--- src/rtl/pwm_ramp_ctrl.sv ---
// pwm_ramp_ctrl: walks a PWM compare value toward a target by a fixed step every N PWM periods.
// Optional macro PWM_RAMP_ABORT_EN adds an abort input that cancels a ramp in progress.
module pwm_ramp_ctrl #(
  parameter int WIDTH  = 16,
  parameter int PERIOD = 20000
) (
  input  logic             clk,
  input  logic             rst,
  input  logic             start,
  input  logic [WIDTH-1:0] target_duty,
  input  logic [WIDTH-1:0] step,
  input  logic [7:0]       periods_per_step,
  input  logic             period_end,
`ifdef PWM_RAMP_ABORT_EN
  input  logic             abort,
`endif
  output logic [WIDTH-1:0] duty_out,
  output logic             busy,
  output logic             done
);

  localparam logic [1:0] IDLE   = 2'd0;
  localparam logic [1:0] RAMP   = 2'd1;
  localparam logic [1:0] FINISH = 2'd2;
  localparam logic [WIDTH-1:0] MAX_DUTY = WIDTH'(PERIOD);

  logic [1:0]       state_q, state_d;
  logic [WIDTH-1:0] duty_q, duty_d;
  logic [WIDTH-1:0] target_q, target_d;
  logic [WIDTH-1:0] step_q, step_d;
  logic [7:0]       nper_q, nper_d;
  logic [7:0]       cnt_q, cnt_d;
  logic             busy_q, busy_d;
  logic             done_q, done_d;

  // One extra bit keeps cur+stp and cur-stp from wrapping; a borrow means we crossed the target.
  function automatic logic [WIDTH-1:0] step_toward(input logic [WIDTH-1:0] cur,
                                                   input logic [WIDTH-1:0] tgt,
                                                   input logic [WIDTH-1:0] stp);
    logic [WIDTH:0] sum;
    logic [WIDTH:0] diff;
    sum  = {1'b0, cur} + {1'b0, stp};
    diff = {1'b0, cur} - {1'b0, stp};
    if (cur < tgt) begin
      if (sum >= {1'b0, tgt}) step_toward = tgt;
      else                    step_toward = sum[WIDTH-1:0];
    end else begin
      if (diff[WIDTH] || (diff <= {1'b0, tgt})) step_toward = tgt;
      else                                      step_toward = diff[WIDTH-1:0];
    end
  endfunction

  // Next-state and datapath logic for the ramp FSM
  always_comb begin
    state_d  = state_q;
    duty_d   = duty_q;
    target_d = target_q;
    step_d   = step_q;
    nper_d   = nper_q;
    cnt_d    = cnt_q;
    busy_d   = busy_q;
    done_d   = 1'b0;
    case (state_q)
      IDLE: begin
        if (start) begin
          target_d = (target_duty > MAX_DUTY) ? MAX_DUTY : target_duty;
          step_d   = (step == {WIDTH{1'b0}}) ? {{(WIDTH-1){1'b0}}, 1'b1} : step;
          nper_d   = (periods_per_step == 8'd0) ? 8'd1 : periods_per_step;
          cnt_d    = 8'd0;
          busy_d   = 1'b1;
          state_d  = RAMP;
        end else begin
          busy_d   = 1'b0;
        end
      end
      RAMP: begin
`ifdef PWM_RAMP_ABORT_EN
        if (abort) begin
          cnt_d   = 8'd0;
          busy_d  = 1'b0;
          state_d = IDLE;
        end else
`endif
        if (duty_q == target_q) begin
          busy_d  = 1'b0;
          done_d  = 1'b1;
          state_d = FINISH;
        end else if (period_end) begin
          // Duty moves only on the period_end that completes N periods
          if (cnt_q == nper_q - 8'd1) begin
            cnt_d  = 8'd0;
            duty_d = step_toward(duty_q, target_q, step_q);
          end else begin
            cnt_d  = cnt_q + 8'd1;
          end
        end else begin
          cnt_d = cnt_q;
        end
      end
      FINISH: begin
        busy_d  = 1'b0;
        cnt_d   = 8'd0;
        state_d = IDLE;
      end
      default: begin
        busy_d  = 1'b0;
        cnt_d   = 8'd0;
        state_d = IDLE;
      end
    endcase
  end

  // State and output registers
  always_ff @(posedge clk or posedge rst) begin
    if (rst) begin
      state_q  <= IDLE;
      duty_q   <= {WIDTH{1'b0}};
      target_q <= {WIDTH{1'b0}};
      step_q   <= {WIDTH{1'b0}};
      nper_q   <= 8'd0;
      cnt_q    <= 8'd0;
      busy_q   <= 1'b0;
      done_q   <= 1'b0;
    end else begin
      state_q  <= state_d;
      duty_q   <= duty_d;
      target_q <= target_d;
      step_q   <= step_d;
      nper_q   <= nper_d;
      cnt_q    <= cnt_d;
      busy_q   <= busy_d;
      done_q   <= done_d;
    end
  end

  assign duty_out = duty_q;
  assign busy     = busy_q;
  assign done     = done_q;

endmodule

--- config.mk ---
export PLATFORM = asap7
export DESIGN_NAME = pwm_ramp_ctrl
export DESIGN_NICKNAME = d
export VERILOG_FILES = /design/src/rtl/pwm_ramp_ctrl.sv
export SDC_FILE = /design/constraint.sdc
export NUM_CORES = 1
export LEC_CHECK = 0
export BUFFER_PORTS_ARGS = -buffer_cell BUFx2_ASAP7_75t_R
export CORE_ASPECT_RATIO = 0.7
export CORE_UTILIZATION = 28
export CORNER = BC
export DETAILED_ROUTE_END_ITERATION = 10
export GPL_ROUTABILITY_DRIVEN = 0
export PLACE_DENSITY = 0.48
export SLEW_MARGIN = 20
export SYNTH_ARGS = -nofsm -noshare
export SYNTH_HDL_FRONTEND = slang
export SYNTH_SLANG_ARGS = --single-unit
--- constraint.sdc ---
# times in ps, capacitances in fF
create_clock -name clk -period 975 [get_ports clk]
set_input_delay 292.5 -clock clk [delete_from_list [all_inputs] [get_ports clk]]
set_output_delay 292.5 -clock clk [all_outputs]
set_load 2 [all_outputs]
==> results of run 1 <==
-- per-stage QoR --
step / cells / cell area (µm²) / power (mW) / setup WS (ps) / hold slack (ps)
after detailed placement: 1045 / 119 / 0.717 / 439 / 38.8
after CTS: 1061 / 121 / 0.824 / 476 / 39.2
final: 1063 / 122 / 0.827 / 469 / 39.1
after floorplan: 923 / 116 / 0.662 / 490 / 37.2
after global placement: 1045 / 119 / 0.720 / 442 / 38.4
after global routing: 1063 / 122 / 0.854 / 461 / 40.7
-- kinds of logic (layout without fill, tap and decap cells) --
group / Yosys count / count (layout) / share of synthesized area (%)
xor+xnor: 98 / 98 / 13.9
flops: 67 / 67 / 22.5
fa+ha+maj: 23 / 23 / 2.80
compound gates: 275 / 275 / 31.1
buf+inv: 120 / 138 / 6.78
simple gates: 273 / 273 / 22.9
other cells: 1 / 67 / 0.0387
-- state kept, by name (all words and copies together) (netlist names) --
signal	count
step_q	16
state_q	2
cnt_q	8
target_q	15
done	1
nper_q	8
duty_out	16
busy	1
-- metal layers --
layer  part of all wire (%)  global-route usage (%)  vias up
M1                        -                       -     3195
M2                       52                    24.2     5255
M6                        0                       0        0
M4                      9.8                    2.29       31
M7                        0                       0        -
M3                       37                    11.5      577
M5                     0.85                   0.743        0
-- worst register-to-register path, stage delays in order, from the launching register on --
cell         delay (ps)
DFFASRHQNx1          70
AND2x2               31
FAx1                 27
OR2x2                24
AO221x1              23
AO32x1               33
AO21x1               37
AO21x1               34
XNOR2x2              30
AND5x1               29
OA211x2              21
OA31x2               59
AND2x2               37
OA21x2               17
OA31x2               20
-- area by class of cell --
class | count | area, µm² | share of cell area (%)
clock buffers | 12 | 2.16 | 1.77
clock inverters | 4 | 0.365 | 0.298
inverters | 58 | 2.55 | 2.09
multi-input cells | 669 | 80.0 | 65.5
flip-flops and latches | 67 | 25.4 | 20.8
well taps | 122 | 3.56 | 2.91
tie cells | 67 | 2.93 | 2.40
repair buffers | 64 | 5.18 | 4.24
-- final timing paths --
kind / start / to / slack [ps] / cells past startpoint
min in group asynchronous: rst / duty_out[5]$_DFFE_PP0P_ / 259 / 2
worst min-delay path: busy$_DFFE_PP0P_ / busy$_DFFE_PP0P_ / 39 / 1
max in group asynchronous: rst / step_q[8]$_DFFE_PP0P_ / 637 / 4
worst min register to register: busy$_DFFE_PP0P_ / busy$_DFFE_PP0P_ / 39 / 1
worst max register to register: duty_out[0]$_DFFE_PP0P_ / duty_out[14]$_DFFE_PP0P_ / 469 / 14
worst max-delay path: duty_out[0]$_DFFE_PP0P_ / duty_out[14]$_DFFE_PP0P_ / 469 / 14
-- where the power goes --
group          switching [mW]  leakage (nW)  internal, mW
clock                  0.0438          2.18        0.0604
combinational           0.263          64.9         0.290
sequential             0.0534          7.95         0.117
total                   0.360          75.0         0.467
-- cell usage in the layout (no fill, tap or decap), types with 11 or more instances in the layout --
master       count
INVx1           57
AND4x1          17
DFFASRHQNx1     67
XOR2x2          27
AO221x1         14
MAJx2           21
NOR2x1          22
OR3x1           24
AND3x1          18
NAND2x1         63
OA211x2         32
TIEHIx1         67
BUFx2           61
AO21x1          49
BUFx8           11
AO32x1          12
NAND3x1         11
OR4x1           20
XNOR2x2         68
OA21x2          51
AND2x2          41
OAI21x1         15
AOI211x1        19
OR2x2           40
AO22x1          27
==> impl_results.md, run 1 <==
* Outcome: complete, no violations
* Detailed Routing Iterations Pass 1 at 4
* Layout area overhead at 7.98%
* I/O pin total at 62
* Setup crit start kind: flop
* Vias in the first global route at 7560
* Final setup viols at 0
* M3 Routed Length at 1.21 mm
* Top post-synthesis cells by area: DFFASRHQNx1, XNOR2x2, NAND2x1, OA21x2, XOR2x2
* VDD IR-drop max at 1.64 mV
* DRT M2 WL at 1.72 mm
* Cts bufs inserted at 9
* Max transition margin at 46.9%
* Clock transition at the registers of the reported paths at 13 ps
* RSZ-0062 raised after global routing: false
* Pleak at 75.0 nW
* Worst-margin pin slew at 170 ps
* Largest net degree at the start of global routing at 68
* Hold buffers post-CTS at 0
* Routed vias/inst at 8.52
* Initial Util at 28.6%
* Grt ovf at 0
* Final hold vios at 0
* Critical path class: flop to flop
* Row count at 61
* Critical path endpoint category: flop
* DR iter-0 viols at 134
* M4 wire len at 322 µm
* Pwr per Cell Area at 6770 nW/µm²
* Final Skew at 2.86 ps
* Register area share after synthesis at 22.5%
* Top cell type's share of synthesized area at 22.5%
* Core Area at 395 µm²
* Final net count at 982
* Worst-skew pair later-pin latency at 41 ps
* Die area at 490 µm²
* Syn Inst Count at 857
* Hold Path Class: flop to flop
* Post-layout min period at 506 ps
* Layout fillers at 1887
* Drt drc at 0
* Syn avg cell area at 0.132 µm²
* Antenna-violating nets left at 0
* Routed WL per cell at 3.08 µm
* CP Buf/Inv Count at 0
* Clk sink count at 67
* Cell area after synthesis at 113 µm²
* Die Wd at 26.0 µm
* CP Cell Sequence: AND2x2, FAx1, OR2x2, AO221x1, AO32x1, AO21x1, AO21x1, XNOR2x2, AND5x1, OA211x2, OA31x2, AND2x2, OA21x2, OA31x2
* Hpwl dp at 2.60 mm
* Port buffer count at 61
* Via count at 9058
* CTS tree: done
* Most common cell in the synthesized netlist: XNOR2x2
* WP data required at 1003 ps
* Root buffer cell: BUFx8
* CP arrival at 534 ps
* Fin. max-slew vios at 0
* WL final at 3.28 mm
* Crit path max-delay family: compound AO/OA/AOI/OAI gates
* Share of layout cells above drive strength 1 at 41.6%
* CTS Buffer Depth at 2
* Die Ht at 18.8 µm
* Top cells by count, synth: XNOR2x2, DFFASRHQNx1, NAND2x1
* Yosys top cell by area: DFFASRHQNx1
* CP max stage delay at 70 ps
* Ys Warns at 1
* Gr usage total at 7.82%
* Global-route wire length before repair at 4.72 mm
* Fin util at 30.9%
* Number of distinct library cells after synthesis at 44
* Asr flop ratio synth at 100%
* Final period utilization at 51.9%
* Post_cts resized at 0
* Synth Flop Type: DFFASRHQNx1
* FMAX at 1980 MHz
* #FFs+latches synth at 67
* Critical path fanouts, max at 30
* Fin Setup TNS at 0 ps
* H-Tree Depth at 3
* CP max stage cell: DFFASRHQNx1
* N_diodes at 0
* # Post-CTS Setup Buffers at 0
* Max Cap Viol at 0
(Power assumes the default switching activity.)
==> inputs of run 2 (changes only) <==
ABC_AREA = 1   (was not set)
PLACE_DENSITY = 0.5   (was 0.48)
clock period = 410 ps   (was 975 ps; I/O delays follow)
==> impl_results.md, run 2 <==
* Critical path endpoint category: flop
* Critical path fanouts, max at 15
* I/O pin total at 62
* Cell area after synthesis at 126 µm²
* Initial Util at 28.4%
* Syn Inst Count at 1112
* Die Wd at 27.4 µm
* Hold Path Class: flop to flop
* RSZ-0062 raised after global routing: false
* Root buffer cell: BUFx8
* Most common cell in the synthesized netlist: NAND2x1
* CP arrival at 419 ps
* Number of distinct library cells after synthesis at 40
* Detailed Routing Iterations Pass 1 at 4
* Fin. max-slew vios at 0
* Final period utilization at 94.9%
* N_diodes at 0
* Post-layout min period at 389 ps
* Syn avg cell area at 0.114 µm²
* Global-route wire length before repair at 5.12 mm
* Final std cells w/o fill at 1409
* Finished Cell Area at 140 µm²
* Clock transition at the registers of the reported paths at 13 ps
* Pleak at 95.2 nW
* Outcome: complete, no violations
* CTS Buffer Depth at 2
* Final setup viols at 0
* Most frequent cells in the layout: NAND2x1, NOR2x1, AOI21x1
* DR iter-0 viols at 192
* Row count at 65
* Die Ht at 19.8 µm
* Clk sink count at 67
* Antenna-violating nets left at 0
* Register area share after synthesis at 20.1%
* Top cell type's share of synthesized area at 20.1%
* Yosys top cell by area: DFFASRHQNx1
* Port buffer count at 61
* FMAX at 2570 MHz
* Synth Flop Type: DFFASRHQNx1
* Die area at 541 µm²
* FF-to-FF setup slack at 21 ps
* Share of layout cells above drive strength 1 at 21.9%
* Largest net degree at the start of global routing at 59
* Ys Warns at 1
* Worst setup path endpoint: duty_out[2]$_DFFE_PP0P_
* R2r worst-path depth at 18
* Fin Setup TNS at 0 ps
* Hold buffers post-CTS at 0
* Cts bufs inserted at 9
* Asr flop ratio synth at 100%
* CTS tree: done
* Area after DPL at 138 µm²
* WL final at 3.49 mm
* Worst-skew pair later-pin latency at 44 ps
* Final hold vios at 0
* Via count at 10123
* Top cells by count, synth: NAND2x1, NOR2x1, AOI21x1
* Top post-synthesis cells by area: DFFASRHQNx1, AOI21x1, NAND2x1, NOR2x1, OAI21x1
* WP data required at 440 ps
* Drt drc at 0
* Worst-margin pin slew at 147 ps
* Hpwl dp at 2.95 mm
* Setup crit start kind: flop
* Setup crit start: step_q[3]$_DFFE_PP0P_
* Post_cts resized at 0
* Placed cells at 1393
* Max Cap Viol at 0
* H-Tree Depth at 3
* Final Skew at 3.62 ps
* #FFs+latches synth at 67
* Routed WL per cell at 2.48 µm
* Max transition margin at 54.0%
* Vias in the first global route at 8615
* Pwr per Cell Area at 3980 nW/µm²
* Reg-to-Reg Start: step_q[3]$_DFFE_PP0P_
* Final net count at 1287
* # Post-CTS Setup Buffers at 0
* Hold Slack at 49.9 ps
* Grt ovf at 0
* Layout area overhead at 10.7%
* Core Area at 444 µm²
* Routed vias/inst at 7.18
* Most common cell after layout, fill and taps aside: NAND2x1
* VDD IR-drop max at 2.35 mV
* FF-to-FF End: duty_out[2]$_DFFE_PP0P_
* Critical path class: flop to flop
* Gr usage total at 7.72%
==> run 2: cell types whose count changed in the layout (fill, tap and decap cells not counted), sizes merged, moves of 38 or more <==
cell   previous run  this run
INV              62       145
NAND2            63       178
OAI21            15        67
AOI21            10       143
BUF              76       115
XNOR2            71        12
OR2              40         2
NOR2             22       156
==> run 2: power by group <==
| part | total (mW) | switching (mW) | internal, mW |
|---|---|---|---|
| registers | 0.218 | 0.0111 | 0.207 |
| logic | 0.120 | 0.0630 | 0.0571 |
| clock network | 0.218 | 0.108 | 0.111 |
==> run 2: per-stage QoR <==
stage / util (%) / setup slack (ps) / power, mW
final: 31.4 / 21.0 / 0.556
after global routing: 31.4 / 4.19 / 0.576
after CTS: 31.4 / 26.8 / 0.560
after detailed placement: 31.0 / 29.0 / 0.343
after global placement: 31.0 / 29.5 / 0.342
after floorplan: - / 44.5 / 0.319
==> run 2: kinds of logic after synthesis <==
kind of cell | share of synthesized area (%)
XOR/XNOR | 6.62
AND/OR/NAND/NOR | 35.4
buffers and inverters | 8.80
flip-flops | 20.1
adder cells (fa/ha/maj) | 0.739
AO/OA/AOI/OAI | 28.3
other | 0.0347
==> run 2: final cells by class <==
cell class                 count  area (µm²)
tie                           67        2.93
fill                        2226         305
tap                          163        4.75
clock inverter                 6       0.496
clock buffer                  10        1.65
multi-input combinational    852        89.7
inverter                     139        6.30
timing repair buffer         105        8.53
sequential                    67        25.4
==> run 2: metal layers <==
metal	global-route usage [%]	vias to the layer above	wire length (µm)
M5	1.09	0	72
M7	0	-	0
M1	-	3785	-
M3	13.5	543	1480
M2	21.4	5728	1650
M6	0	0	0
M4	1.69	67	290
==> run 2: critical path, cell delays in order (launching register included) <==
cell and delay, ps:
DFFASRHQNx1 70, XNOR2x2 40, NOR2x1 15, INVx1 9, NOR2x1 23, OAI21x1 28
NOR2x1 20, OAI21x1 12, INVx1 11, OAI21x1 14, INVx1 9, OAI21x1 13
OAI21x1 11, NOR2x1 11, AOI21x1 8, BUFx3 28, NAND2x1 18, NAND2x1 9
AOI21x1 9
==> run 2: how the worst min path moves through the flow <==
stage | to | slack [ps] | startpoint | depth (start not counted)
2_1_floorplan | nper_q[0]$_DFFE_PP0P_ | 47 | nper_q[0]$_DFFE_PP0P_ | 1
3_3_place_gp | busy$_DFFE_PP0P_ | 50 | busy$_DFFE_PP0P_ | 2
3_5_place_dp | busy$_DFFE_PP0P_ | 50 | busy$_DFFE_PP0P_ | 2
4_1_cts | busy$_DFFE_PP0P_ | 50 | busy$_DFFE_PP0P_ | 2
5_1_grt | busy$_DFFE_PP0P_ | 52 | busy$_DFFE_PP0P_ | 2
6_report | busy$_DFFE_PP0P_ | 50 | busy$_DFFE_PP0P_ | 2
==> inputs of run 3 (changes only) <==
SETUP_SLACK_MARGIN = 40.0   (was not set)
==> impl_results.md, run 3 (synthesized netlist as in run 2, its figures left out) <==
* Setup crit start: duty_out[5]$_DFFE_PP0P_
* Pre-CTS setup slack at 29.0 ps
* Sequential fraction of design power at 39.1%
* Share of layout cells above drive strength 1 at 25.9%
* Detailed Routing Iterations Pass 1 at 4
* Most frequent cells in the layout: NAND2x1, NOR2x1, AOI21x1
* Worst-margin pin slew at 149 ps
* Hold Path Class: flop to flop
* Pleak at 102 nW
* Layout area overhead at 15.2%
* Initial Util at 28.4%
* Grt M3 use at 13.6%
* Row count at 65
* Drt drc at 0
* Final net count at 1340
* Cts bufs inserted at 9
* Fin util at 32.7%
* Max Cap Viol at 0
* Internal at 0.375 mW
* Reg-to-Reg Start: duty_out[5]$_DFFE_PP0P_
* Worst setup path endpoint: duty_out[6]$_DFFE_PP0P_
* Finished Cell Area at 145 µm²
* Clock share of power at 39.2%
* Hold buffers post-CTS at 0
* Hpwl dp at 2.95 mm
* Clock transition at the registers of the reported paths at 14 ps
* Global-route wire length before repair at 5.16 mm
* N_diodes at 0
* Setup crit start kind: flop
* FF-to-FF setup slack at 36 ps
* Post-layout min period at 374 ps
* Pwr per Cell Area at 3830 nW/µm²
* Outcome: complete, no violations
* Final hold vios at 0
* CTS tree: done
* FMAX at 2670 MHz
* Critical path endpoint category: flop
* VDD IR-drop max at 2.37 mV
* R2r worst-path depth at 18
* Max transition margin at 53.3%
* Largest net degree at the start of global routing at 59
* GRT M4 Usage at 1.71%
* Final period utilization at 91.3%
* Worst-skew pair later-pin latency at 44 ps
* Final setup viols at 0
* Fin Setup TNS at 0 ps
* Final Skew at 3.96 ps
* H-Tree Depth at 3
* Root buffer cell: BUFx8
* M2 Use GR at 21.5%
* Net Switching at 0.182 mW
* GR peak layer: M2
* CTS Buffer Depth at 2
* Routed vias/inst at 7.04
* Via count at 10298
* Fin. max-slew vios at 0
* Clk sink count at 67
* DR iter-0 viols at 193
* Grt ovf at 0
* WP data required at 441 ps
* Area after DPL at 138 µm²
* CP arrival at 405 ps
* WL final at 3.53 mm
* RSZ-0062 raised after global routing: true
* Logic pwr share at 21.7%
* FF-to-FF End: duty_out[6]$_DFFE_PP0P_
* Gr usage total at 7.78%
* Most common cell after layout, fill and taps aside: NAND2x1
* Setup WS post-layout at 35.5 ps
* Antenna-violating nets left at 0
* Critical path class: flop to flop
* Routed WL per cell at 2.42 µm
* Die Wd at 27.4 µm
* Sw frac at 32.6%
* Die area at 541 µm²
* Core Area at 444 µm²
* Layout fillers at 2229
* I/O pin total at 62
* Critical path fanouts, max at 16
* Die Ht at 19.8 µm
* Port buffer count at 61
* Vias in the first global route at 8701
run 3: changes by cell type in the layout (fill, tap and decap cells not counted):
cell     change
NAND2x2      +5
BUFx6f       +9
NAND2x1      -5
NOR2x1       -2
INVx2        +4
BUFx3       +44
NOR2x2       +2
INVx1        -4
run 3: repair_timing:
item,4_1_cts,5_1_grt
pin swaps,9,9
gates resized for setup,6,13
setup endpoints to repair,15,16
cloned,0,0
setup buffers,16,37
run 3: critical path: stages, from the launching register on:
cell and delay [ps]:
DFFASRHQNx1 57, XOR2x2 36, NOR2x1 19, AND2x2 24, INVx1 13, OAI21x1 16, NAND2x1 16, AOI21x1 16
INVx1 10, NAND2x1 11, NOR2x1 9, NAND2x1 16, NOR2x1 11, AOI21x1 11, OAI21x1 11, BUFx6f 17
NAND2x1 20, AOI21x1 12, AOI21x1 11
run 3: layout make-up:
class	instances	area, µm²	area share [%]
clock inverter	6	0.496	0.341
tap	163	4.75	3.27
clock buffer	10	1.65	1.13
inverter	139	6.36	4.37
tie	67	2.93	2.02
multi-input combinational	852	90.1	62.0
timing repair buffer	158	13.7	9.42
sequential	67	25.4	17.5
run 3: worst min-delay path by stage:
stage	start	to	slack (ps)	cells past startpoint
5_1_grt	busy$_DFFE_PP0P_	busy$_DFFE_PP0P_	52	2
3_3_place_gp	busy$_DFFE_PP0P_	busy$_DFFE_PP0P_	50	2
6_report	busy$_DFFE_PP0P_	busy$_DFFE_PP0P_	50	2
3_5_place_dp	busy$_DFFE_PP0P_	busy$_DFFE_PP0P_	50	2
4_1_cts	busy$_DFFE_PP0P_	busy$_DFFE_PP0P_	50	2
2_1_floorplan	nper_q[0]$_DFFE_PP0P_	nper_q[0]$_DFFE_PP0P_	47	1
run 3: metrics by stage:
| stage | hold slack, ps | std cells | total power, mW |
|---|---|---|---|
| after global routing | 51.6 | 1462 | 0.576 |
| final | 49.9 | 1462 | 0.557 |
| after floorplan | 47.2 | 1178 | 0.319 |
| after global placement | 49.6 | 1393 | 0.342 |
| after detailed placement | 49.6 | 1393 | 0.343 |
| after CTS | 50.1 | 1425 | 0.560 |
run 3: layer usage:
metal / vias up / routed length, µm
M1: 3890 / -
M2: 5804 / 1660
M3: 536 / 1510
M4: 68 / 295
M5: 0 / 72
M6: 0 / 0
M7: - / 0
run 3: power groups by stage:
stage	logic, mW	clock network (mW)	registers [mW]
finish	0.121	0.218	0.218
global route	0.128	0.230	0.218
CTS	0.121	0.221	0.218
detailed placement	0.120	0	0.223
global placement	0.120	0	0.222
floorplan	0.0969	0	0.222
